This run uses the ASAP7 PDK with modified .lib files. The gates' delay, capacitance and power values were changed, so the results differ from those of the original ASAP7. The other PDK files (.lef, .gds, wire RC) are unchanged.

==> config.mk <==
export PLATFORM = asap7
export DESIGN_NAME = packet_scheduler_flat
export DESIGN_NICKNAME = d
export VERILOG_FILES = /design/src/rtl/packet_scheduler_if.sv /design/src/rtl/packet_scheduler.sv /design/src/flat_wrapper.sv
export SDC_FILE = /design/constraint.sdc
export NUM_CORES = 1
export LEC_CHECK = 0
export BUFFER_PORTS_ARGS = -buffer_cell BUFx4_ASAP7_75t_R
export CELL_PAD_IN_SITES_DETAIL_PLACEMENT = 0
export CELL_PAD_IN_SITES_GLOBAL_PLACEMENT = 1
export CORE_ASPECT_RATIO = 0.9
export CORE_MARGIN = 1
export CORE_UTILIZATION = 50
export CORNER = TC
export CTS_BUF_LIST = BUFx4_ASAP7_75t_R BUFx8_ASAP7_75t_R
export DETAILED_ROUTE_END_ITERATION = 12
export PLACE_DENSITY_LB_ADDON = 0.25
export RECOVER_POWER = 25
export SLEW_MARGIN = 20
export SYNTH_ARGS = -nofsm -noshare
export SYNTH_HDL_FRONTEND = slang
export SYNTH_SLANG_ARGS = --single-unit
export TC_NLDM_LIB_FILES = /design/modified/asap7sc7p5t_AO_RVT_TT_nldm_211120.lib /design/modified/asap7sc7p5t_INVBUF_RVT_TT_nldm_220122.lib /design/modified/asap7sc7p5t_OA_RVT_TT_nldm_211120.lib /design/modified/asap7sc7p5t_SIMPLE_RVT_TT_nldm_211120.lib /design/modified/asap7sc7p5t_SEQ_RVT_TT_nldm_220123.lib
==> constraint.sdc <==
# times in ps, capacitances in fF
create_clock -name clk -period 1130 [get_ports clk]
set_input_delay 0 -clock clk [delete_from_list [all_inputs] [get_ports clk]]
set_output_delay 0 -clock clk [all_outputs]
set_load 5 [all_outputs]
==> src/rtl/packet_scheduler_if.sv <==
// Packet ingress / egress bus of the packet scheduler.
// The master side drives packets and read requests; the slave side returns served packets.
interface packet_scheduler_if #(
    parameter int DW = 4
);
    logic          in_valid;
    logic [1:0]    in_id;
    logic [DW-1:0] in_data;
    logic          rd_req;
    logic          out_valid;
    logic [1:0]    out_id;
    logic [DW-1:0] out_data;

    modport master (
        output in_valid, in_id, in_data, rd_req,
        input  out_valid, out_id, out_data
    );

    modport slave (
        input  in_valid, in_id, in_data, rd_req,
        output out_valid, out_id, out_data
    );
endinterface

==> src/rtl/packet_scheduler.sv <==
// Four circular packet FIFOs drained one packet per request by a round-robin IDLE/SEL/OUT FSM,
// with saturating receive/transmit/drop statistics and a combinational slot display port.
module packet_scheduler #(
    parameter int DEPTH = 6,
    parameter int DW    = 4,
    parameter int CW    = 8
) (
    input  logic                 clk,
    input  logic                 reset,
    packet_scheduler_if.slave    bus,
    output logic                 busy,
    output logic [11:0]          occ,
    output logic [CW-1:0]        rcv_cnt,
    output logic [CW-1:0]        trn_cnt,
    output logic [CW-1:0]        drp_cnt,
    input  logic [1:0]           disp_buf,
    input  logic [2:0]           disp_slot,
    output logic [DW-1:0]        disp_data,
    output logic                 disp_full
);
    localparam logic [1:0]    IDLE = 2'd0;
    localparam logic [1:0]    SEL  = 2'd1;
    localparam logic [1:0]    OUT  = 2'd2;

    localparam logic [2:0]    DEPTH3 = 3'(DEPTH);
    localparam logic [3:0]    DEPTH4 = 4'(DEPTH);
    localparam logic [2:0]    LAST   = 3'(DEPTH - 1);
    localparam logic [CW-1:0] CMAX   = '1;

    logic [DW-1:0] mem [4][DEPTH];
    logic [2:0]    rd_ptr [4];
    logic [2:0]    wr_ptr [4];
    logic [2:0]    cnt    [4];

    logic [1:0]    state;
    logic [1:0]    last_grant;
    logic [1:0]    grant;
    logic          grant_vld;
    logic [3:0]    push;
    logic [3:0]    pop;
    logic          drop;

    logic          out_valid_q;
    logic [1:0]    out_id_q;
    logic [DW-1:0] out_data_q;

    function automatic logic [2:0] nxt(input logic [2:0] p);
        return (p == LAST) ? 3'd0 : p + 3'd1;
    endfunction

    function automatic logic [CW-1:0] sat_inc(input logic [CW-1:0] c);
        return (c == CMAX) ? c : c + 1'b1;
    endfunction

    // Round-robin: first non-empty FIFO strictly after the last one served.
    always_comb begin
        logic [1:0] idx;
        idx       = '0;
        grant     = '0;
        grant_vld = 1'b0;
        for (int i = 1; i <= 4; i++) begin
            idx = last_grant + 2'(i);
            if (!grant_vld && cnt[idx] != 3'd0) begin
                grant     = idx;
                grant_vld = 1'b1;
            end
        end
    end

    // Fullness is judged on start-of-cycle occupancy, so a same-cycle pop never makes room.
    always_comb begin
        for (int b = 0; b < 4; b++) begin
            push[b] = bus.in_valid && (bus.in_id == 2'(b)) && (cnt[b] < DEPTH3);
            pop[b]  = (state == SEL) && grant_vld && (grant == 2'(b));
        end
        drop = bus.in_valid && (cnt[bus.in_id] >= DEPTH3);
    end

    always_ff @(posedge clk) begin
        for (int b = 0; b < 4; b++) begin
            if (push[b]) mem[b][wr_ptr[b]] <= bus.in_data;
        end
    end

    always_ff @(posedge clk) begin
        if (reset) begin
            for (int b = 0; b < 4; b++) begin
                rd_ptr[b] <= '0;
                wr_ptr[b] <= '0;
                cnt[b]    <= '0;
            end
        end else begin
            for (int b = 0; b < 4; b++) begin
                if (push[b]) wr_ptr[b] <= nxt(wr_ptr[b]);
                if (pop[b])  rd_ptr[b] <= nxt(rd_ptr[b]);
                cnt[b] <= cnt[b] + 3'(push[b]) - 3'(pop[b]);
            end
        end
    end

    always_ff @(posedge clk) begin
        if (reset) begin
            rcv_cnt <= '0;
            trn_cnt <= '0;
            drp_cnt <= '0;
        end else begin
            if (|push)       rcv_cnt <= sat_inc(rcv_cnt);
            if (|pop)        trn_cnt <= sat_inc(trn_cnt);
            if (drop)        drp_cnt <= sat_inc(drp_cnt);
        end
    end

    // The pulse is registered out of OUT, so a reset while in OUT suppresses it.
    always_ff @(posedge clk) begin
        if (reset) begin
            state       <= IDLE;
            last_grant  <= 2'd3;
            out_valid_q <= 1'b0;
            out_id_q    <= '0;
            out_data_q  <= '0;
        end else begin
            out_valid_q <= (state == OUT);
            case (state)
                IDLE: if (bus.rd_req) state <= SEL;
                SEL: begin
                    if (grant_vld) begin
                        out_id_q   <= grant;
                        out_data_q <= mem[grant][rd_ptr[grant]];
                        last_grant <= grant;
                        state      <= OUT;
                    end else begin
                        state <= IDLE;
                    end
                end
                OUT:     state <= IDLE;
                default: state <= IDLE;
            endcase
        end
    end

    assign bus.out_valid = out_valid_q;
    assign bus.out_id    = out_id_q;
    assign bus.out_data  = out_data_q;
    assign busy          = (state != IDLE);

    for (genvar b = 0; b < 4; b++) begin : g_occ
        assign occ[3*b +: 3] = cnt[b];
    end

    // Slot 0 is the head; offset from the read pointer modulo DEPTH (two folds cover slot 7).
    always_comb begin
        logic [3:0] s;
        s = {1'b0, rd_ptr[disp_buf]} + {1'b0, disp_slot};
        if (s >= DEPTH4) s = s - DEPTH4;
        if (s >= DEPTH4) s = s - DEPTH4;
        disp_data = mem[disp_buf][3'(s)];
        disp_full = (disp_slot < cnt[disp_buf]);
    end
endmodule
==> src/flat_wrapper.sv <==
// flat-port wrapper written by rule: the top's interface ports become plain ports
module packet_scheduler_flat 
#(
    parameter int DEPTH = 6,
    parameter int DW    = 4,
    parameter int CW    = 8
)
  (clk, reset, busy, occ, rcv_cnt, trn_cnt, drp_cnt, disp_buf, disp_slot, disp_data, disp_full, bus_in_valid, bus_in_id, bus_in_data, bus_rd_req, bus_out_valid, bus_out_id, bus_out_data);
  packet_scheduler_if #(.DW(DW)) bus_i ();
  input  logic clk;
  input  logic reset;
  output logic busy;
  output logic [11:0] occ;
  output logic [CW-1:0] rcv_cnt;
  output logic [CW-1:0] trn_cnt;
  output logic [CW-1:0] drp_cnt;
  input  logic [1:0] disp_buf;
  input  logic [2:0] disp_slot;
  output logic [DW-1:0] disp_data;
  output logic disp_full;
  input wire logic [$bits(bus_i.in_valid)-1:0] bus_in_valid;
  input wire logic [$bits(bus_i.in_id)-1:0] bus_in_id;
  input wire logic [$bits(bus_i.in_data)-1:0] bus_in_data;
  input wire logic [$bits(bus_i.rd_req)-1:0] bus_rd_req;
  output wire logic [$bits(bus_i.out_valid)-1:0] bus_out_valid;
  output wire logic [$bits(bus_i.out_id)-1:0] bus_out_id;
  output wire logic [$bits(bus_i.out_data)-1:0] bus_out_data;
  assign bus_i.in_valid = bus_in_valid;
  assign bus_i.in_id = bus_in_id;
  assign bus_i.in_data = bus_in_data;
  assign bus_i.rd_req = bus_rd_req;
  assign bus_out_valid = bus_i.out_valid;
  assign bus_out_id = bus_i.out_id;
  assign bus_out_data = bus_i.out_data;
  packet_scheduler #(.DEPTH(DEPTH), .DW(DW), .CW(CW)) u_core (.clk(clk), .reset(reset), .bus(bus_i), .busy(busy), .occ(occ), .rcv_cnt(rcv_cnt), .trn_cnt(trn_cnt), .drp_cnt(drp_cnt), .disp_buf(disp_buf), .disp_slot(disp_slot), .disp_data(disp_data), .disp_full(disp_full));
endmodule
==> asap7_excerpts/config.mk <==
# From asap7/config.mk (excerpt)
# The design's config.mk overrides what is set with ?=.
export DONT_USE_CELLS          = *x1p*_ASAP7* *xp*_ASAP7*
export DONT_USE_CELLS          += SDF* ICG*
export IO_PLACER_H             ?= M4
export IO_PLACER_V             ?= M5
export PLACE_DENSITY ?= 0.60
export MIN_ROUTING_LAYER       ?= M2
export MIN_CLK_ROUTING_LAYER   ?= M4
export MAX_ROUTING_LAYER       ?= M7
==> asap7_excerpts/tech.lef <==
# From asap7/lef/asap7_tech_1x_201209.lef (excerpt)
LAYER M2
  TYPE ROUTING ;
  DIRECTION HORIZONTAL ;
  WIDTH 0.018 ;
  PITCH 0.045 0.036 ;
END M2
LAYER M3
  TYPE ROUTING ;
  DIRECTION VERTICAL ;
  PITCH 0.036 ;
  WIDTH 0.018 ;
END M3
LAYER M4
  TYPE ROUTING ;
  DIRECTION HORIZONTAL ;
  PITCH 0.048 ;
  WIDTH 0.024 ;
END M4
LAYER M5
  TYPE ROUTING ;
  DIRECTION VERTICAL ;
  PITCH 0.048 ;
  WIDTH 0.024 ;
END M5
LAYER M6
  TYPE ROUTING ;
  DIRECTION HORIZONTAL ;
  PITCH 0.064 ;
  WIDTH 0.032 ;
END M6
LAYER M7
  TYPE ROUTING ;
  DIRECTION VERTICAL ;
  PITCH 0.064 ;
  WIDTH 0.032 ;
  TYPE ROUTING ;
  DIRECTION VERTICAL ;
END M7
# From asap7/lef/asap7sc7p5t_28_R_1x_220121a.lef (excerpt)
SITE asap7sc7p5t
  CLASS CORE ;
  SIZE 0.054 BY 0.270 ;
END asap7sc7p5t
==> asap7_excerpts/setRC.tcl <==
# From asap7/setRC.tcl (excerpt)
# Resistance in kohm and capacitance in fF, per um of wire. Final timing uses extracted values instead.
set_layer_rc -layer M2 -resistance 4.62311E-02 -capacitance 1.84542E-01
set_layer_rc -layer M3 -resistance 3.63251E-02 -capacitance 1.53955E-01
set_layer_rc -layer M4 -resistance 2.03083E-02 -capacitance 1.89434E-01
set_layer_rc -layer M5 -resistance 1.93005E-02 -capacitance 1.71593E-01
set_layer_rc -layer M6 -resistance 1.18619E-02 -capacitance 1.76146E-01
set_layer_rc -layer M7 -resistance 1.25311E-02 -capacitance 1.47030E-01
set_wire_rc -signal -resistance 3.23151E-02 -capacitance 1.73323E-01
set_wire_rc -clock -resistance 5.13971E-02 -capacitance 1.44549E-01
==> asap7_excerpts/modified/cells.lib <==
/* modified .lib (not the original values) */
/* An excerpt, not the whole library; the values are the modified ones that the flow read. It holds,
   for a selection of cell families, the type with the most total area after synthesis of run 1. It
   also covers part of the worst setup path after layout of run 1. Delay tables are given for some
   arcs of that path, cut to the rows and columns near its slews and loads. Where several tables fit
   an arc's edges, the slowest sets its delay; tables that set no delay on this path are left out.
   Further tables are examples, with their first few index points only. Units and nominal
   conditions, the same in each file, are given once. Everything else is left out. */
/* /design/modified/asap7sc7p5t_AO_RVT_TT_nldm_211120.lib (modified) */
library (asap7sc7p5t_AO_RVT_TT_nldm_211120) {
  delay_model : table_lookup;
  capacitive_load_unit (1,ff);
  leakage_power_unit : "1pW";
  time_unit : "1ps";
  voltage_unit : "1V";
  input_threshold_pct_fall : 50;
  input_threshold_pct_rise : 50;
  nom_voltage : 0.7;
  output_threshold_pct_fall : 50;
  output_threshold_pct_rise : 50;
  slew_lower_threshold_pct_fall : 10;
  slew_lower_threshold_pct_rise : 10;
  slew_upper_threshold_pct_fall : 90;
  slew_upper_threshold_pct_rise : 90;
  lu_table_template (delay_template_7x7_x1) {
    variable_1 : input_net_transition;
    variable_2 : total_output_net_capacitance;
  }
  cell (AO21x1_ASAP7_75t_R) {
    area : 0.08748;
    leakage_power () {
      value : 161.373;
    }
    pin (Y) {
      direction : output;
      function : "(A1 * A2) + (B)";
      max_capacitance : 46.08;
      timing () {
        related_pin : "B";
        timing_sense : positive_unate;
        timing_type : combinational;
        when : "(!A1 * A2)";
        cell_fall (delay_template_7x7_x1) {
          index_1 ("10, 20, 40");
          index_2 ("0.72, 1.44, 2.88, 5.76");
          values ( \
            "39.0434, 44.4445, 53.7609, 70.8904", \
            "43.5728, 48.938, 58.2698, 75.4121", \
            "51.2268, 56.7729, 66.2564, 83.4852" \
          );
        }
      }
    }
    pin (A1) {
      direction : input;
      capacitance : 0.589387;
      rise_capacitance : 0.589387;
      fall_capacitance : 0.580328;
    }
    pin (A2) {
      direction : input;
      capacitance : 0.604221;
      rise_capacitance : 0.604221;
      fall_capacitance : 0.603787;
    }
    pin (B) {
      direction : input;
      capacitance : 0.604981;
      rise_capacitance : 0.598381;
      fall_capacitance : 0.604981;
    }
  }
}
/* /design/modified/asap7sc7p5t_INVBUF_RVT_TT_nldm_220122.lib (modified) */
library (asap7sc7p5t_INVBUF_RVT_TT_nldm_211120) {
  lu_table_template (delay_template_7x7_x1) {
    variable_1 : input_net_transition;
    variable_2 : total_output_net_capacitance;
  }
  cell (BUFx2_ASAP7_75t_R) {
    area : 0.0729;
    leakage_power () {
      value : 218.282;
    }
    pin (Y) {
      direction : output;
      function : "A";
      max_capacitance : 92.16;
    }
    pin (A) {
      direction : input;
      capacitance : 0.747991;
      rise_capacitance : 0.747991;
      fall_capacitance : 0.747922;
    }
  }
  cell (BUFx4_ASAP7_75t_R) {
    area : 0.10206;
    pin (Y) {
      direction : output;
      function : "A";
      max_capacitance : 184.32;
      timing () {
        related_pin : "A";
        timing_sense : positive_unate;
        timing_type : combinational;
        cell_fall (delay_template_7x7_x1) {
          index_1 ("10, 20, 40");
          index_2 ("2.88, 5.76");
          values ( \
            "30.6835, 34.6712", \
            "34.6198, 38.6212", \
            "42.8028, 46.7993" \
          );
        }
      }
    }
    pin (A) {
      direction : input;
      capacitance : 0.754251;
      rise_capacitance : 0.754251;
      fall_capacitance : 0.754032;
    }
  }
  cell (INVx1_ASAP7_75t_R) {
    area : 0.04374;
    leakage_power () {
      value : 78.7846;
    }
    pin (Y) {
      direction : output;
      function : "!A";
      max_capacitance : 46.08;
      timing () {
        related_pin : "A";
        timing_sense : negative_unate;
        timing_type : combinational;
        cell_fall (delay_template_7x7_x1) {
          index_1 ("20, 40, 80");
          index_2 ("2.88, 5.76");
          values ( \
            "24.4743, 36.837", \
            "32.6957, 46.6152", \
            "44.1515, 62.6995" \
          );
        }
      }
    }
    pin (A) {
      direction : input;
      capacitance : 0.68812;
      rise_capacitance : 0.68812;
      fall_capacitance : 0.687808;
    }
  }
}
/* /design/modified/asap7sc7p5t_OA_RVT_TT_nldm_211120.lib (modified) */
library (asap7sc7p5t_OA_RVT_TT_nldm_211120) {
  lu_table_template (delay_template_7x7_x1) {
    variable_1 : input_net_transition;
    variable_2 : total_output_net_capacitance;
  }
  power_lut_template (power_template_7x7_x1) {
    variable_1 : input_transition_time;
    variable_2 : total_output_net_capacitance;
  }
  cell (OA211x2_ASAP7_75t_R) {
    area : 0.11664;
    leakage_power () {
      value : 248.76;
    }
    pin (Y) {
      direction : output;
      function : "(A1 * B * C) + (A2 * B * C)";
      max_capacitance : 92.16;
      internal_power () {
        related_pin : "C";
        when : "(!A1 * A2 * B)";
        rise_power (power_template_7x7_x1) {
          index_1 ("5, 10");
          index_2 ("1.44, 2.88");
          values ( \
            "0.215292, 0.222364", \
            "0.213037, 0.220268" \
          );
        }
      }
    }
    pin (A1) {
      direction : input;
      capacitance : 0.717495;
      rise_capacitance : 0.710191;
      fall_capacitance : 0.717495;
    }
    pin (A2) {
      direction : input;
      capacitance : 0.759855;
      rise_capacitance : 0.759477;
      fall_capacitance : 0.759855;
    }
    pin (B) {
      direction : input;
      capacitance : 0.578904;
      rise_capacitance : 0.578904;
      fall_capacitance : 0.569697;
    }
    pin (C) {
      direction : input;
      capacitance : 0.594547;
      rise_capacitance : 0.594547;
      fall_capacitance : 0.581908;
    }
  }
  cell (OA21x2_ASAP7_75t_R) {
    area : 0.10206;
    pin (Y) {
      direction : output;
      function : "(A1 * B) + (A2 * B)";
      max_capacitance : 92.16;
      timing () {
        related_pin : "B";
        timing_sense : positive_unate;
        timing_type : combinational;
        when : "(A1 * !A2)";
        cell_fall (delay_template_7x7_x1) {
          index_1 ("20, 40");
          index_2 ("1.44, 2.88, 5.76");
          values ( \
            "38.3689, 43.5029, 52.4001", \
            "48.8385, 54.1678, 63.2226" \
          );
        }
      }
    }
    pin (A1) {
      direction : input;
      capacitance : 0.815385;
      rise_capacitance : 0.804303;
      fall_capacitance : 0.815385;
    }
    pin (A2) {
      direction : input;
      capacitance : 0.85979;
      rise_capacitance : 0.858368;
      fall_capacitance : 0.85979;
    }
    pin (B) {
      direction : input;
      capacitance : 0.841801;
      rise_capacitance : 0.841801;
      fall_capacitance : 0.830713;
    }
  }
}
/* /design/modified/asap7sc7p5t_SIMPLE_RVT_TT_nldm_211120.lib (modified) */
library (asap7sc7p5t_SIMPLE_RVT_TT_nldm_211120) {
  lu_table_template (delay_template_7x7_x1) {
    variable_1 : input_net_transition;
    variable_2 : total_output_net_capacitance;
  }
  power_lut_template (power_template_7x7_x1) {
    variable_1 : input_transition_time;
    variable_2 : total_output_net_capacitance;
  }
  cell (AND2x2_ASAP7_75t_R) {
    area : 0.08748;
    leakage_power () {
      value : 263.623;
    }
    pin (Y) {
      direction : output;
      function : "(A * B)";
      max_capacitance : 92.16;
    }
    pin (A) {
      direction : input;
      capacitance : 0.555825;
      rise_capacitance : 0.555825;
      fall_capacitance : 0.540618;
    }
    pin (B) {
      direction : input;
      capacitance : 0.60527;
      rise_capacitance : 0.604929;
      fall_capacitance : 0.60527;
    }
  }
  cell (AND3x1_ASAP7_75t_R) {
    area : 0.08748;
    pin (Y) {
      direction : output;
      function : "(A * B * C)";
      max_capacitance : 46.08;
      timing () {
        related_pin : "B";
        timing_sense : positive_unate;
        timing_type : combinational;
        cell_fall (delay_template_7x7_x1) {
          index_1 ("20, 40, 80");
          index_2 ("0.72, 1.44");
          values ( \
            "39.319, 44.6526", \
            "49.4847, 55.0143", \
            "63.331, 69.1674" \
          );
        }
      }
    }
    pin (A) {
      direction : input;
      capacitance : 0.678218;
      rise_capacitance : 0.677467;
      fall_capacitance : 0.678218;
    }
    pin (B) {
      direction : input;
      capacitance : 0.635967;
      rise_capacitance : 0.635967;
      fall_capacitance : 0.622266;
    }
    pin (C) {
      direction : input;
      capacitance : 0.635133;
      rise_capacitance : 0.635133;
      fall_capacitance : 0.620169;
    }
  }
  cell (FAx1_ASAP7_75t_R) {
    area : 0.20412;
    leakage_power () {
      value : 462.572;
    }
    pin (CON) {
      direction : output;
      function : "(!A * !B) + (!A * !CI) + (!B * !CI)";
      max_capacitance : 46.08;
    }
    pin (SN) {
      direction : output;
      function : "(A * B * !CI) + (A * !B * CI) + (!A * B * CI) + (!A * !B * !CI)";
      max_capacitance : 46.08;
      timing () {
        related_pin : "A";
        timing_sense : non_unate;
        timing_type : combinational;
        cell_fall (delay_template_7x7_x1) {
          index_1 ("20, 40, 80");
          index_2 ("1.44, 2.88, 5.76");
          values ( \
            "66.4526, 98.6587, 162.738", \
            "72.6331, 105.013, 169.142", \
            "83.6681, 117.083, 181.599" \
          );
        }
      }
    }
    pin (A) {
      direction : input;
      capacitance : 2.06446;
      rise_capacitance : 2.06032;
      fall_capacitance : 2.06446;
    }
    pin (B) {
      direction : input;
      capacitance : 2.25628;
      rise_capacitance : 2.25532;
      fall_capacitance : 2.25628;
    }
    pin (CI) {
      direction : input;
      capacitance : 1.68874;
      rise_capacitance : 1.6863;
      fall_capacitance : 1.68874;
    }
  }
  cell (NAND2x1_ASAP7_75t_R) {
    area : 0.08748;
    leakage_power () {
      value : 129.554;
    }
    pin (Y) {
      direction : output;
      function : "(!A) + (!B)";
      max_capacitance : 46.08;
      timing () {
        related_pin : "A";
        timing_sense : negative_unate;
        timing_type : combinational;
        cell_fall (delay_template_7x7_x1) {
          index_1 ("80, 160");
          index_2 ("0.72, 1.44");
          values ( \
            "26.7077, 33.6412", \
            "31.314, 41.1435" \
          );
        }
      }
      internal_power () {
        related_pin : "B";
        rise_power (power_template_7x7_x1) {
          index_1 ("5, 10, 20");
          index_2 ("0.72, 1.44, 2.88");
          values ( \
            "0.151238, 0.157254, 0.162127", \
            "0.145288, 0.150002, 0.155454", \
            "0.139402, 0.142989, 0.148422" \
          );
        }
      }
    }
    pin (A) {
      direction : input;
      capacitance : 1.31694;
      rise_capacitance : 1.31694;
      fall_capacitance : 1.26878;
    }
    pin (B) {
      direction : input;
      capacitance : 1.31714;
      rise_capacitance : 1.31516;
      fall_capacitance : 1.31714;
    }
  }
  cell (NOR2x1_ASAP7_75t_R) {
    area : 0.08748;
    leakage_power () {
      value : 112.426;
    }
    pin (Y) {
      direction : output;
      function : "(!A * !B)";
      max_capacitance : 46.08;
      timing () {
        related_pin : "A";
        timing_sense : negative_unate;
        timing_type : combinational;
        cell_rise (delay_template_7x7_x1) {
          index_1 ("5, 10");
          index_2 ("0.72, 1.44");
          values ( \
            "11.1104, 14.469", \
            "12.9104, 16.2955" \
          );
        }
      }
    }
    pin (A) {
      direction : input;
      capacitance : 1.41192;
      rise_capacitance : 1.35888;
      fall_capacitance : 1.41192;
    }
    pin (B) {
      direction : input;
      capacitance : 1.43422;
      rise_capacitance : 1.43422;
      fall_capacitance : 1.43074;
    }
  }
  cell (OR3x1_ASAP7_75t_R) {
    area : 0.08748;
    leakage_power () {
      value : 147.192;
    }
    pin (Y) {
      direction : output;
      function : "(A) + (B) + (C)";
      max_capacitance : 46.08;
      timing () {
        related_pin : "A";
        timing_sense : positive_unate;
        timing_type : combinational;
        cell_fall (delay_template_7x7_x1) {
          index_1 ("20, 40, 80, 160");
          index_2 ("0.72, 1.44, 2.88");
          values ( \
            "53.0841, 59.5048, 70.0905", \
            "62.8793, 69.4452, 80.1453", \
            "77.5004, 84.2224, 95.225", \
            "98.537, 105.702, 117.04" \
          );
        }
      }
    }
    pin (A) {
      direction : input;
      capacitance : 0.774877;
      rise_capacitance : 0.774877;
      fall_capacitance : 0.77213;
    }
    pin (B) {
      direction : input;
      capacitance : 0.724511;
      rise_capacitance : 0.709683;
      fall_capacitance : 0.724511;
    }
    pin (C) {
      direction : input;
      capacitance : 0.724886;
      rise_capacitance : 0.708675;
      fall_capacitance : 0.724886;
    }
  }
  cell (XNOR2x2_ASAP7_75t_R) {
    area : 0.16038;
    leakage_power () {
      value : 316.96;
    }
    pin (Y) {
      direction : output;
      function : "(A * B) + (!A * !B)";
      max_capacitance : 92.16;
      timing () {
        related_pin : "B";
        timing_sense : negative_unate;
        timing_type : combinational;
        when : "!A";
        cell_rise (delay_template_7x7_x1) {
          index_1 ("10, 20");
          index_2 ("5.76, 11.52");
          values ( \
            "49.9529, 64.737", \
            "53.807, 68.5937" \
          );
        }
      }
    }
    pin (A) {
      direction : input;
      capacitance : 0.962928;
      rise_capacitance : 0.958709;
      fall_capacitance : 0.962928;
    }
    pin (B) {
      direction : input;
      capacitance : 0.930945;
      rise_capacitance : 0.930945;
      fall_capacitance : 0.827412;
    }
  }
}
/* /design/modified/asap7sc7p5t_SEQ_RVT_TT_nldm_220123.lib (modified) */
library (asap7sc7p5t_SEQ_RVT_TT_nldm_220123) {
  lu_table_template (delay_template_7x7) {
    variable_1 : input_net_transition;
    variable_2 : total_output_net_capacitance;
  }
  power_lut_template (passive_power_template_7x1) {
    variable_1 : input_transition_time;
  }
  cell (DFFHQNx1_ASAP7_75t_R) {
    area : 0.2916;
    leakage_power () {
      value : 321.632;
    }
    pin (QN) {
      direction : output;
      function : "IQN";
      max_capacitance : 46.08;
      timing () {
        related_pin : "CLK";
        timing_sense : non_unate;
        timing_type : rising_edge;
        cell_rise (delay_template_7x7) {
          index_1 ("20, 40");
          index_2 ("2.88, 5.76, 11.52, 23.04");
          values ( \
            "102.205, 123.23, 160.572, 232.702", \
            "110.751, 131.769, 169.133, 241.238" \
          );
        }
      }
    }
    pin (CLK) {
      direction : input;
      capacitance : 0.574431;
      rise_capacitance : 0.574105;
      fall_capacitance : 0.574431;
      internal_power () {
        when : "(!D * !QN)";
        fall_power (passive_power_template_7x1) {
          index_1 ("5, 10");
          values ( \
            "0.418901, 0.416396" \
          );
        }
      }
    }
    pin (D) {
      direction : input;
      capacitance : 0.676175;
      rise_capacitance : 0.676175;
      fall_capacitance : 0.672404;
    }
    ff (IQN,IQNN) {
      clocked_on : "CLK";
      next_state : "!D";
    }
  }
}
# results with the modified .lib
-- The excerpt's cells in the synthesized netlist of run 1
- instances and area (library cell ; count ; total area (µm²)):
    DFFHQNx1 ; 169 ; 49.280
    NAND2x1 ; 136 ; 11.897
    OA211x2 ; 91 ; 10.614
    AO21x1 ; 112 ; 9.798
    NOR2x1 ; 94 ; 8.223
    OA21x2 ; 71 ; 7.246
    INVx1 ; 143 ; 6.255
    BUFx2 ; 80 ; 5.832
    AND2x2 ; 63 ; 5.511
    AND3x1 ; 54 ; 4.724
    OR3x1 ; 43 ; 3.762
    XNOR2x2 ; 17 ; 2.726
    FAx1 ; 6 ; 1.225
    other types (23) ; 133 ; 15.761
    total ; 1212 ; 142.855

-- Worst setup path after layout of run 1, arc by arc
With extracted wires. A load is pins plus wire; the timer also models wire resistance, so a delay can differ from the table's value at that load.
- kind: reg2out
- launch clock arrival: 100.8 ps
- arc by arc (library cell ; timing arc ; edges ; input wire delay (ps) ; slew at the input (ps) ; fanout ; load capacitance (fF) ; arc delay (ps) ; output arrival (ps)):
    DFFHQNx1 ; CLK to QN ; rise to rise ; 0.0 ; 23.9 ; 6 ; 6.60 ; 130.0 ; 230.7
    NAND2x1 ; A to Y ; rise to fall ; 0.8 ; 110.2 ; 1 ; 0.62 ; 27.4 ; 258.9
    OA211x2 ; B to Y ; fall to fall ; 0.0 ; 48.1 ; 2 ; 2.70 ; 92.8 ; 351.7
    OAI21x1 ; A2 to Y ; fall to rise ; 0.2 ; 38.5 ; 2 ; 3.22 ; 49.5 ; 401.5
    FAx1 ; CI to CON ; rise to fall ; 0.5 ; 68.6 ; 2 ; 1.41 ; 42.7 ; 444.7
    INVx1 ; A to Y ; fall to rise ; 0.1 ; 50.0 ; 1 ; 2.09 ; 34.9 ; 479.7
    FAx1 ; A to SN ; rise to fall ; 0.1 ; 41.4 ; 2 ; 1.85 ; 82.1 ; 561.9
    OR3x1 ; A to Y ; fall to fall ; 0.1 ; 70.5 ; 1 ; 0.94 ; 76.1 ; 638.1
    OA21x2 ; B to Y ; fall to fall ; 0.1 ; 26.4 ; 1 ; 0.90 ; 39.7 ; 677.9
    XNOR2x2 ; B to Y ; fall to rise ; 0.1 ; 19.8 ; 7 ; 6.98 ; 55.9 ; 733.9
    INVx1 ; A to Y ; rise to fall ; 1.7 ; 48.6 ; 6 ; 4.77 ; 44.8 ; 780.4
    OR3x1 ; A to Y ; fall to fall ; 0.3 ; 58.0 ; 1 ; 0.78 ; 70.0 ; 850.7
    AND3x1 ; B to Y ; fall to fall ; 0.1 ; 23.8 ; 1 ; 0.72 ; 41.2 ; 892.0
    AO21x1 ; B to Y ; fall to fall ; 0.1 ; 17.2 ; 1 ; 1.71 ; 49.4 ; 941.4
    AO21x1 ; A2 to Y ; fall to fall ; 0.3 ; 32.4 ; 1 ; 0.84 ; 47.6 ; 989.2
    BUFx4 ; A to Y ; fall to fall ; 0.1 ; 19.8 ; 1 ; 5.10 ; 37.4 ; 1026.7
- arrival: 1027.1 ps
- data required time: 1130.0 ps
- slack: 102.9 ps

# results with the modified .lib
==> insert_results.sql, run 1 <==
INSERT INTO impl_metrics (metric_group, metric, value, unit) VALUES
('finish', 'drive_gt1_frac', '0.3196', ''),
('finish', 'layout.nets', '1268', ''),
('worst_setup_path', 'worst_r2r_path_depth', '11', ''),
('clock_network', 'clock_buffers_created_by_tritoncts', '17', ''),
('sta', 'post-route-worst-setup-slack', '102.9', 'ps'),
('yosys', 'synth_top_flop_cell', 'DFFHQNx1_ASAP7_75t_R', ''),
('placed_design', 'io_buffer_count', '63', ''),
('sta', 'setup_viol', '0', ''),
('worst_hold_path', 'min_from', 'bus_in_data[0]', ''),
('global_routing', 'leftover_overflow_at_the_end_of_global_routing', '0', ''),
('worst_setup_path', 'critical_path.startpoint_type', 'flip-flop', ''),
('finish', 'ff_latch_area', '49.28', 'µm²'),
('die', 'design.die.area', '357.4', 'µm²'),
('clock_network', 'root_buffer', 'BUFx4_ASAP7_75t_R', ''),
('sta', 'maxClockFrequency', '973.6', 'MHz'),
('clock_network', 'worst_skew_pair.late_latency', '103', 'ps'),
('clock_network', 'clkTransAtPathRegs', '24', 'ps'),
('die', 'die_h', '18.04', 'µm'),
('finish', 'antenna_cells', '0', ''),
('power_and_ir_drop', 'pwr-share-seq', '0.193', ''),
('yosys', 'synth_warn', '1', ''),
('sta', 'maxSlewViolCount', '37', ''),
('yosys', 'syn_nets', '1233', ''),
('clock_network', 'cts_tree', 'done', ''),
('yosys', 'cell_count_after_synthesis', '1212', ''),
('route', 'antenna_left', '0', ''),
('placed_design', 'dp.final_hpwl', '2.301', 'mm'),
('sta', 'timing.clock.skew', '9.110', 'ps'),
('route', 'via_density_per_instance', '7.833', ''),
('yosys', 'synth-seq-area-share', '0.3450', ''),
('yosys', 'top_cell_type_by_total_area_after_synthesis', 'DFFHQNx1_ASAP7_75t_R', ''),
('power_and_ir_drop', 'switching_share', '0.5018', ''),
('yosys', 'synth_cell_types', '36', ''),
('yosys', 'synth.cell_area', '142.9', 'µm²'),
('worst_setup_path', 'critical_path_peak_fanout', '7', ''),
('power_and_ir_drop', 'power.static_leakage', '215.1', 'nW'),
('power_and_ir_drop', 'ir_drop_worst_vdd', '0.003046', 'V'),
('clock_network', 'max-clock-path-buffers', '2', ''),
('power_and_ir_drop', 'portion_of_total_power_attributed_to_the_clock_network', '0.136', ''),
('placed_design', 'gp_congestion', '0.5912', ''),
('worst_setup_path', 'timing.critical_path.arrival', '1027', 'ps'),
('outcome', 'failed_checks', 'slew limit', ''),
('sta', 'max_transition_margin', '-0.06149', ''),
('yosys', 'synth_most_common_cell', 'DFFHQNx1_ASAP7_75t_R', ''),
('die', 'dieWidth', '19.82', 'µm'),
('route', 'wl_m3', '1.465', 'mm'),
('sta', 'max_slew.worst_pin.slew', '339.7', 'ps'),
('die', 'io_pins', '64', ''),
('route', 'drt_iter0_drc', '331', ''),
('sta', 'post-route-min-period', '1027', 'ps'),
('route', 'detailedRoute.firstPassIterationCount', '6', ''),
('route', 'dr_wl_m4', '349', 'µm'),
('die', 'placeableCoreArea', '283.0', 'µm²'),
('yosys', 'synthTopCellsByArea', 'DFFHQNx1_ASAP7_75t_R 34%, NAND2x1_ASAP7_75t_R 8.3%, OA211x2_ASAP7_75t_R 7.4%', ''),
('power_and_ir_drop', 'p_sw', '0.4907', 'mW'),
('global_routing', 'track_usage', '0.1124', ''),
('route', 'count_of_unresolved_drc_violations_after_routing', '0', ''),
('clock_network', 'post_cts_resize_count', '0', ''),
('finish', 'areaGrowthSynthToFinish', '7.685', '%'),
('outcome', 'outcome', 'complete, but fails checks', ''),
('route', 'route.layer.m2.wl', '1.441', 'mm'),
('worst_setup_path', 'reg2reg_from', 'u_core.cnt[3][1]', ''),
('placed_design', 'pre_cts_ws', '121.1', 'ps'),
('finish', 'multiInputGateArea', '81.09', 'µm²'),
('clock_network', 'cts.sinks', '169', ''),
('worst_setup_path', 'timing_worst_setup_path_type', 'reg -> out', ''),
('yosys', 'synth_area_per_cell', '0.1179', 'µm²'),
('sta', 'final_hold_viol_count', '0', ''),
('global_routing', 'grt_first_pass_wirelength', '5.008', 'mm'),
('yosys', 'synth.top_cells.by_count', '169 x DFFHQNx1_ASAP7_75t_R, 143 x INVx1_ASAP7_75t_R, 136 x NAND2x1_ASAP7_75t_R, 112 x AO21x1_ASAP7_75t_R, 94 x NOR2x1_ASAP7_75t_R', ''),
('clock_network', 'h_tree_depth', '4', '');
-- logic make-up after synthesis --
| group | share of synthesized area |
|---|---|
| AO/OA/AOI/OAI | 0.2379 |
| XOR/XNOR | 0.01909 |
| adder cells (fa/ha/maj) | 0.01408 |
| buffers and inverters | 0.08747 |
| flip-flops | 0.3450 |
| AND/OR/NAND/NOR | 0.2965 |
-- metrics by stage --
step	util	total power [mW]	hold slack, ps	std cells	area (µm²)
2_1_floorplan	-	0.7622	15.42	1212	142.9
3_3_place_gp	0.5212	0.8377	46.46	1319	147.5
3_5_place_dp	0.5218	0.8415	47.20	1321	147.7
4_1_cts	0.5427	0.9732	0.2398	1373	153.6
5_1_grt	0.5436	1.007	0.1632	1376	153.8
6_report	0.5436	0.9778	2.590	1376	153.8
-- routing by layer --
metal | share of wire | global-route usage | vias up
M1 | - | - | 4167
M7 | 0 | 0 | -
M2 | 0.43 | 0.2964 | 5864
M6 | 0 | 0 | 0
M5 | 0.022 | 0.02134 | 0
M4 | 0.10 | 0.02851 | 84
M3 | 0.44 | 0.2048 | 663
-- registers in the layout, summed over array words and instances, names as in the netlist, 2 cells and up, named ones only --
signal and count:
u_core.rcv_cnt 8, u_core.cnt 12, u_core.mem 96, u_core.rd_ptr 12, u_core.drp_cnt 8, u_core.trn_cnt 8, u_core.bus.out_id 2, u_core.bus.out_data 4
u_core.last_grant 2, u_core.wr_ptr 12, u_core.state 2
-- critical path, stage by stage, from the launching register on --
cell                  delay [ps]
DFFHQNx1_ASAP7_75t_R         130
NAND2x1_ASAP7_75t_R           27
OA211x2_ASAP7_75t_R           93
OAI21x1_ASAP7_75t_R           50
FAx1_ASAP7_75t_R              43
INVx1_ASAP7_75t_R             35
FAx1_ASAP7_75t_R              82
OR3x1_ASAP7_75t_R             76
OA21x2_ASAP7_75t_R            40
XNOR2x2_ASAP7_75t_R           56
INVx1_ASAP7_75t_R             45
OR3x1_ASAP7_75t_R             70
AND3x1_ASAP7_75t_R            41
AO21x1_ASAP7_75t_R            49
AO21x1_ASAP7_75t_R            48
BUFx4_ASAP7_75t_R             37
-- area by class of cell --
cell class              count  area share
clock buffers              18     0.02000
multi-input cells         816      0.5272
repair buffers            100     0.06132
inverters                 143     0.04075
flip-flops and latches    169      0.3203
well taps                 118     0.02237
clock inverters            12    0.008056
-- power groups by stage --
stage	Sequential [mW]	Combinational [mW]	Clock (mW)
final	0.188	0.657	0.133
after CTS	0.188	0.651	0.134
after global placement	0.193	0.644	0
after detailed placement	0.193	0.648	0
after global routing	0.190	0.679	0.139
after floorplan	0.188	0.574	0
-- cells in the final DEF (no fill, tap or decap), types with 23 or more instances in the layout --
cell	instances
DFFHQNx1_ASAP7_75t_R	169
NOR2x1_ASAP7_75t_R	94
OA211x2_ASAP7_75t_R	91
INVx1_ASAP7_75t_R	144
AND4x1_ASAP7_75t_R	23
BUFx2_ASAP7_75t_R	24
OR3x1_ASAP7_75t_R	43
BUFx4_ASAP7_75t_R	64
AO21x1_ASAP7_75t_R	112
NAND2x1_ASAP7_75t_R	136
AND3x1_ASAP7_75t_R	54
OA21x2_ASAP7_75t_R	71
OR4x1_ASAP7_75t_R	25
AND2x2_ASAP7_75t_R	63
-- what timing repair did --
action	4_1_cts	5_1_grt
endpoints found under the hold margin	104	2
setup buffers	0	2
hold buffers	22	1
setup endpoints to repair	0	2
-- final timing paths --
| kind | end | slack (ps) |
|---|---|---|
| setup / recovery | disp_data[0] | 103 |
| hold / removal | u_core.mem[3][0] | 3 |
| setup reg to reg | u_core.bus.out_data[2] | 145 |
| hold reg to reg | u_core.trn_cnt[7] | 104 |
No activity file was read; power rests on OpenSTA's default activity.
==> inputs of run 2 (changes only) <==
--- a/config.mk
+++ b/config.mk
@@ -10,7 +10,7 @@
 export CELL_PAD_IN_SITES_GLOBAL_PLACEMENT = 1
 export CORE_ASPECT_RATIO = 0.9
 export CORE_MARGIN = 1
-export CORE_UTILIZATION = 50
+export CORE_UTILIZATION = 42
 export CORNER = TC
 export CTS_BUF_LIST = BUFx4_ASAP7_75t_R BUFx8_ASAP7_75t_R
 export DETAILED_ROUTE_END_ITERATION = 12
# results with the modified .lib
==> run 2 against run 1 <==
Via count down 1.4%. Setup slack worse by 53 ps. Largest cell class unchanged. Utilization down 8.1 points. Routed wire length up 5.4%. The flow now finishes without violations. Clock-buffer cell count up 4. Critical endpoint is now disp_data[1]. Combinational power up 0.8%. Worst hold slack better by 5.8 ps. Clock skew down 1.4 ps.
==> insert_results.sql, run 2 (synthesis gave the netlist of run 1 again) <==
INSERT INTO impl_metrics (metric_group, metric, value, unit) VALUES
('power_and_ir_drop', 'portion_of_total_power_attributed_to_the_clock_network', '0.143', ''),
('die', 'die_h', '19.50', 'µm'),
('die', 'io_pins', '64', ''),
('global_routing', 'grt_first_pass_wirelength', '5.232', 'mm'),
('sta', 'maxSlewViolCount', '0', ''),
('finish', 'nFillCells', '1761', ''),
('global_routing', 'track_usage', '0.1014', ''),
('worst_setup_path', 'critical_path.startpoint_type', 'flip-flop', ''),
('finish', 'layout.nets', '1271', ''),
('die', 'dieWidth', '21.44', 'µm'),
('clock_network', 'clkTransAtPathRegs', '23', 'ps'),
('worst_setup_path', 'timing.critical_path.arrival', '1080', 'ps'),
('worst_setup_path', 'crit_path_start', 'u_core.rd_ptr[2][0]', ''),
('sta', 'whs', '8.405', 'ps'),
('global_routing', 'number_of_global_route_vias_before_repair', '9156', ''),
('placed_design', 'dp.final_hpwl', '2.461', 'mm'),
('finish', 'drive_gt1_frac', '0.3228', ''),
('route', 'antenna_left', '0', ''),
('clock_network', 'root_buffer', 'BUFx4_ASAP7_75t_R', ''),
('route', 'via_density_per_instance', '7.649', ''),
('die', 'design.die.area', '418.0', 'µm²'),
('route', 'drt-wirelength-per-cell', '2.527', 'µm'),
('finish', 'antenna_cells', '0', ''),
('run', 'drv_cap', '0', ''),
('route', 'detailedRoute.firstPassIterationCount', '4', ''),
('power_and_ir_drop', 'power.total', '0.9915', 'mW'),
('power_and_ir_drop', 'pwr-share-seq', '0.189', ''),
('clock_network', 'max-clock-path-buffers', '2', ''),
('worst_setup_path', 'timing.critical_path.to', 'disp_data[1]', ''),
('power_and_ir_drop', 'switching_share', '0.4967', ''),
('global_routing', 'leftover_overflow_at_the_end_of_global_routing', '0', ''),
('sta', 'period_share', '0.9561', ''),
('outcome', 'outcome', 'finished clean', ''),
('clock_network', 'cts.sinks', '169', ''),
('route', 'final_routed_wirelength', '3.510', 'mm'),
('worst_hold_path', 'hold_path.class', 'in -> reg', ''),
('power_and_ir_drop', 'internal-power', '0.4988', 'mW'),
('die', 'placeableCoreArea', '335.0', 'µm²'),
('sta', 'maxClockFrequency', '925.6', 'MHz'),
('clock_network', 'worst_skew_pair.late_latency', '103', 'ps'),
('worst_setup_path', 'setup.worst_path.end_class', 'output port', ''),
('finish', 'areaGrowthSynthToFinish', '8.563', '%'),
('placed_design', 'gp_congestion', '0.6062', ''),
('power_and_ir_drop', 'power.share.combinational', '0.668', ''),
('worst_setup_path', 'worst_r2r_path_depth', '10', ''),
('finish', 'fin_cells', '1389', ''),
('finish', 'final_cell_mix', '169 x DFFHQNx1_ASAP7_75t_R, 142 x INVx1_ASAP7_75t_R, 136 x NAND2x1_ASAP7_75t_R, 112 x AO21x1_ASAP7_75t_R, 94 x NOR2x1_ASAP7_75t_R', ''),
('worst_setup_path', 'r2r_end', 'u_core.bus.out_data[3]', ''),
('sta', 'rsz0062_at_grt', 'no', ''),
('placed_design', 'postPlaceCellArea', '148.1', 'µm²'),
('power_and_ir_drop', 'p_sw', '0.4925', 'mW'),
('die', 'placement_rows', '64', ''),
('worst_setup_path', 'critical_path_peak_fanout', '9', ''),
('route', 'drt_iter0_drc', '348', ''),
('worst_setup_path', 'cp_data_required_time', '1130', 'ps'),
('route', 'vias', '10624', ''),
('placed_design', 'io_buffer_count', '63', ''),
('worst_setup_path', 'setup.reg_to_reg.worst_slack', '128', 'ps'),
('clock_network', 'cts_tree', 'done', ''),
('sta', 'timing.clock.skew', '7.758', 'ps'),
('sta', 'max_slew.worst_pin.slew', '266.6', 'ps'),
('placed_design', 'place.detailed.instances', '1332', ''),
('power_and_ir_drop', 'power_per_cell_area', '6393', 'mW/mm²'),
('global_routing', 'grt_start_max_net_pins', '57', ''),
('die', 'initial_core_util', '0.4264', ''),
('power_and_ir_drop', 'ir_drop_worst_vdd', '0.002042', 'V'),
('finish', 'final_design_area_no_fill', '155.1', 'µm²'),
('clock_network', 'clock_buffers_created_by_tritoncts', '17', ''),
('sta', 'setup_viol', '0', ''),
('finish', 'largest_reg_flops', '96', ''),
('sta', 'max_transition_margin', '0.1669', ''),
('worst_setup_path', 'timing_worst_setup_path_type', 'reg -> out', ''),
('finish', 'layout.cells.most_common', 'DFFHQNx1_ASAP7_75t_R', ''),
('clock_network', 'h_tree_depth', '4', ''),
('power_and_ir_drop', 'power.static_leakage', '217.0', 'nW'),
('sta', 'post-route-min-period', '1080', 'ps'),
('sta', 'final_hold_viol_count', '0', ''),
('sta', 'setup_total_negative_slack', '0', 'ps'),
('route', 'count_of_unresolved_drc_violations_after_routing', '0', ''),
('worst_setup_path', 'reg2reg_from', 'u_core.cnt[1][0]', '');
## run 2: changes by cell type in the layout (fill, tap and decap cells not counted), sizes merged
cell	previous run	this run
BUF	118	125
INV	154	149
CKINVDC	1	2
## run 2: power groups by stage
stage               registers (mW)  clock network, mW  logic (mW)
floorplan                    0.188                  0       0.574
global placement             0.193                  0       0.650
detailed placement           0.193                  0       0.650
CTS                          0.188              0.143       0.653
global route                 0.189              0.149       0.687
finish                       0.188              0.141       0.662
## run 2: worst max-delay path: stages (launching register included)
cell and delay [ps]:
DFFHQNx1_ASAP7_75t_R 128, NAND2x1_ASAP7_75t_R 29, OA211x2_ASAP7_75t_R 94, OAI21x1_ASAP7_75t_R 89, FAx1_ASAP7_75t_R 57, INVx1_ASAP7_75t_R 41, FAx1_ASAP7_75t_R 86, OR3x1_ASAP7_75t_R 77
OA21x2_ASAP7_75t_R 40, XNOR2x2_ASAP7_75t_R 56, INVx1_ASAP7_75t_R 44, OR3x1_ASAP7_75t_R 69, AND3x1_ASAP7_75t_R 41, AO21x1_ASAP7_75t_R 42, AO21x1_ASAP7_75t_R 45, BUFx4_ASAP7_75t_R 39
## run 2: worst min-delay path by stage
stage               start                end  slack [ps]  cells after the start
2_1_floorplan  bus_rd_req    u_core.state[0]          15                      1
3_3_place_gp   bus_rd_req    u_core.state[0]          47                      2
5_1_grt             reset          flip-flop         0.7                      4
6_report            reset          flip-flop           8                      4
4_1_cts             reset          flip-flop         0.8                      4
3_5_place_dp        reset  u_core.drp_cnt[7]          48                      2
## run 2: cell type report
cell class	count	area, µm²	area share
Sequential cell	169	49.28	0.3178
Multi-Input combinational cell	816	81.09	0.5229
Timing Repair Buffer	103	9.739	0.06280
Inverter	143	6.269	0.04043
Tap cell	128	3.732	0.02407
Clock inverter	8	1.196	0.007709
Clock buffer	22	3.776	0.02435
## run 2: what timing repair did
| action | in CTS | in global routing |
|---|---|---|
| gates resized for setup | 0 | 0 |
| hold endpoints to repair | 107 | 0 |
| setup buffers | 0 | 1 |
| hold buffers | 24 | 0 |
| endpoints found under the setup margin | 0 | 2 |
## run 2: stage by stage
step	worst slack (ps)	util
6_report	49.61	0.4630
5_1_grt	5.629	0.4630
4_1_cts	12.03	0.4622
3_5_place_dp	133.1	0.4422
3_3_place_gp	144.3	0.4414
2_1_floorplan	175.6	-
## run 2: per-layer routing
| layer | share of wire | up-vias | GRT usage | wire, µm |
|---|---|---|---|---|
| M1 | - | 4173 | - | - |
| M2 | 0.46 | 5850 | 0.2714 | 1606 |
| M5 | 0.020 | 0 | 0.01913 | 71 |
| M6 | 0 | 0 | 0 | 0 |
| M3 | 0.43 | 529 | 0.1786 | 1526 |
| M4 | 0.087 | 72 | 0.02869 | 306 |
| M7 | 0 | - | 0 | 0 |
==> inputs of run 3 (changes only) <==
--- a/config.mk
+++ b/config.mk
@@ -5,7 +5,7 @@
 export SDC_FILE = /design/constraint.sdc
 export NUM_CORES = 1
 export LEC_CHECK = 0
-export BUFFER_PORTS_ARGS = -buffer_cell BUFx4_ASAP7_75t_R
+export BUFFER_PORTS_ARGS = -buffer_cell BUFx2_ASAP7_75t_R
 export CELL_PAD_IN_SITES_DETAIL_PLACEMENT = 0
 export CELL_PAD_IN_SITES_GLOBAL_PLACEMENT = 1
 export CORE_ASPECT_RATIO = 0.9
# results with the modified .lib
==> run 3 against run 2 <==
Total power fell by 0.19%. Sequential share of layout area increased by 0.30 points. Clock skew grew 3.5 ps. Setup slack improved by 2.9 ps. First-iteration DRC count shrank 20%. Clock-buffer cell count down 4. Die area unchanged. Cell area down 0.92%. Cell count down 0.72%. Sequential power about the same. Sequential cell count stayed put. Register-to-register slack better by 23 ps. Critical path type unchanged. Critical endpoint unchanged. Largest power group unchanged. Highest routed layer unchanged.
==> insert_results.sql, run 3 (synthesis gave the netlist of run 1 again) <==
INSERT INTO impl_metrics (metric_group, metric, value, unit) VALUES
('sta', 'setup_viol', '0', ''),
('worst_setup_path', 'reg2reg_from', 'u_core.cnt[2][2]', ''),
('outcome', 'outcome', 'finished clean', ''),
('finish', 'drive_gt1_frac', '0.3165', ''),
('finish', 'largest_reg_flops', '96', ''),
('clock_network', 'worst_skew_pair.late_latency', '111', 'ps'),
('clock_network', 'max-clock-path-buffers', '2', ''),
('route', 'detailedRoute.firstPassIterationCount', '4', ''),
('power_and_ir_drop', 'power.static_leakage', '207.8', 'nW'),
('global_routing', 'grt_first_pass_wirelength', '5.139', 'mm'),
('worst_setup_path', 'critical_path_peak_fanout', '9', ''),
('clock_network', 'root_buffer', 'BUFx4_ASAP7_75t_R', ''),
('sta', 'final_hold_viol_count', '0', ''),
('finish', 'layout.cells.most_common', 'DFFHQNx1_ASAP7_75t_R', ''),
('sta', 'timing.clock.skew', '11.27', 'ps'),
('route', 'via_density_per_instance', '7.796', ''),
('sta', 'max_transition_margin', '0.03879', ''),
('sta', 'post-route-min-period', '1078', 'ps'),
('clock_network', 'cts.sinks', '169', ''),
('worst_setup_path', 'worst_r2r_path_depth', '11', ''),
('die', 'dieWidth', '21.44', 'µm'),
('route', 'count_of_unresolved_drc_violations_after_routing', '0', ''),
('sta', 'maxClockFrequency', '928.1', 'MHz'),
('finish', 'final_cell_mix', '169 x DFFHQNx1_ASAP7_75t_R, 143 x INVx1_ASAP7_75t_R, 136 x NAND2x1_ASAP7_75t_R, 112 x AO21x1_ASAP7_75t_R, 94 x NOR2x1_ASAP7_75t_R', ''),
('finish', 'areaGrowthSynthToFinish', '7.563', '%'),
('worst_hold_path', 'hold_path.class', 'in -> reg', ''),
('run', 'drv_cap', '0', ''),
('placed_design', 'dp.final_hpwl', '2.451', 'mm'),
('clock_network', 'cts_tree', 'done', ''),
('die', 'die_h', '19.50', 'µm'),
('worst_setup_path', 'crit_path_start', 'u_core.rd_ptr[2][0]', ''),
('route', 'final_routed_wirelength', '3.445', 'mm'),
('finish', 'nFillCells', '1705', ''),
('clock_network', 'clkTransAtPathRegs', '25', 'ps'),
('global_routing', 'number_of_global_route_vias_before_repair', '9177', ''),
('clock_network', 'h_tree_depth', '4', ''),
('sta', 'whs', '6.356', 'ps'),
('finish', 'antenna_cells', '0', ''),
('die', 'design.die.area', '418.0', 'µm²'),
('power_and_ir_drop', 'power_per_cell_area', '6440', 'mW/mm²'),
('sta', 'maxSlewViolCount', '0', ''),
('die', 'placement_rows', '64', ''),
('sta', 'setup_total_negative_slack', '0', 'ps'),
('die', 'initial_core_util', '0.4264', ''),
('finish', 'layout.nets', '1259', ''),
('global_routing', 'grt_start_max_net_pins', '66', ''),
('worst_setup_path', 'r2r_end', 'u_core.bus.out_data[3]', ''),
('worst_setup_path', 'timing.critical_path.to', 'disp_data[1]', ''),
('placed_design', 'gp_congestion', '0.6006', ''),
('worst_setup_path', 'timing_worst_setup_path_type', 'reg -> out', ''),
('sta', 'rsz0062_at_grt', 'no', ''),
('route', 'drt-wirelength-per-cell', '2.498', 'µm'),
('sta', 'period_share', '0.9536', ''),
('route', 'vias', '10751', ''),
('global_routing', 'track_usage', '0.09893', ''),
('clock_network', 'clock_buffers_created_by_tritoncts', '17', ''),
('worst_setup_path', 'critical_path.startpoint_type', 'flip-flop', ''),
('worst_setup_path', 'setup.reg_to_reg.worst_slack', '151', 'ps'),
('worst_setup_path', 'setup.worst_path.end_class', 'output port', ''),
('route', 'drt_iter0_drc', '277', ''),
('power_and_ir_drop', 'ir_drop_worst_vdd', '0.003050', 'V'),
('die', 'placeableCoreArea', '335.0', 'µm²'),
('worst_setup_path', 'cp_data_required_time', '1130', 'ps'),
('placed_design', 'io_buffer_count', '63', ''),
('sta', 'max_slew.worst_pin.slew', '307.6', 'ps'),
('worst_setup_path', 'timing.critical_path.arrival', '1078', 'ps'),
('global_routing', 'leftover_overflow_at_the_end_of_global_routing', '0', ''),
('route', 'antenna_left', '0', ''),
('die', 'io_pins', '64', '');
run 3: changes by cell type in the layout (fill, tap and decap cells not counted), sizes merged:
cell	delta
CKINVDC	+6
BUF	-16
run 3: cell type report:
type	instances	area [µm²]	share of cell area
Clock buffer	18	3.076	0.02002
Multi-Input combinational cell	816	81.09	0.5278
Timing Repair Buffer	91	6.969	0.04536
Sequential cell	169	49.28	0.3207
Inverter	143	6.255	0.04071
Clock inverter	14	3.251	0.02116
Tap cell	128	3.732	0.02429
run 3: how the worst min path moves through the flow:
stage / endpoint / cells past startpoint / startpoint
detailed placement: u_core.state[0] / 2 / bus_rd_req
CTS: u_core.mem[1][23] / 3 / bus_in_data[3]
global placement: u_core.state[0] / 2 / bus_rd_req
global route: u_core.mem[1][23] / 3 / bus_in_data[3]
finish: u_core.mem[1][23] / 3 / bus_in_data[3]
floorplan: u_core.state[0] / 1 / bus_rd_req
run 3: stage by stage:
stage	instances	area (µm²)	setup slack [ps]	power [mW]	util
6_report	1379	153.7	52.48	0.9896	0.4587
3_5_place_dp	1332	146.3	141.6	0.8369	0.4366
2_1_floorplan	1212	142.9	175.6	0.7622	-
4_1_cts	1378	153.6	18.67	0.9852	0.4585
5_1_grt	1379	153.7	4.335	1.022	0.4587
3_3_place_gp	1328	145.9	147.7	0.8335	0.4355
run 3: where the power goes:
part	internal (mW)	leakage [nW]	switching [mW]
Sequential	0.158	52.0	0.0299
Clock	0.0580	10.1	0.0922
Combinational	0.270	146	0.381
Total	0.486	208	0.503
run 3: critical path: stages, from the launching register on:
cell                  delay [ps]
DFFHQNx1_ASAP7_75t_R         129
NAND2x1_ASAP7_75t_R           28
OA211x2_ASAP7_75t_R           95
OAI21x1_ASAP7_75t_R           90
FAx1_ASAP7_75t_R              58
INVx1_ASAP7_75t_R             41
FAx1_ASAP7_75t_R              83
OR3x1_ASAP7_75t_R             75
OA21x2_ASAP7_75t_R            40
XNOR2x2_ASAP7_75t_R           55
INVx1_ASAP7_75t_R             43
OR3x1_ASAP7_75t_R             69
AND3x1_ASAP7_75t_R            41
AO21x1_ASAP7_75t_R            42
AO21x1_ASAP7_75t_R            45
BUFx2_ASAP7_75t_R             35
run 3: metal layers:
metal	track usage	wire, µm	vias to the layer above
M1	-	-	4151
M2	0.2695	1578	5915
M3	0.1742	1510	602
M4	0.02233	277	83
M5	0.01952	79	0
M6	0	0	0
M7	0	0	-
run 3: timing repair:
| item | 4_1_cts | 5_1_grt |
|---|---|---|
| hold endpoints to repair | 93 | 0 |
| setup endpoints to repair | 0 | 2 |
| setup buffers | 0 | 1 |
| resized for setup | 0 | 0 |
| hold buffers | 14 | 0 |
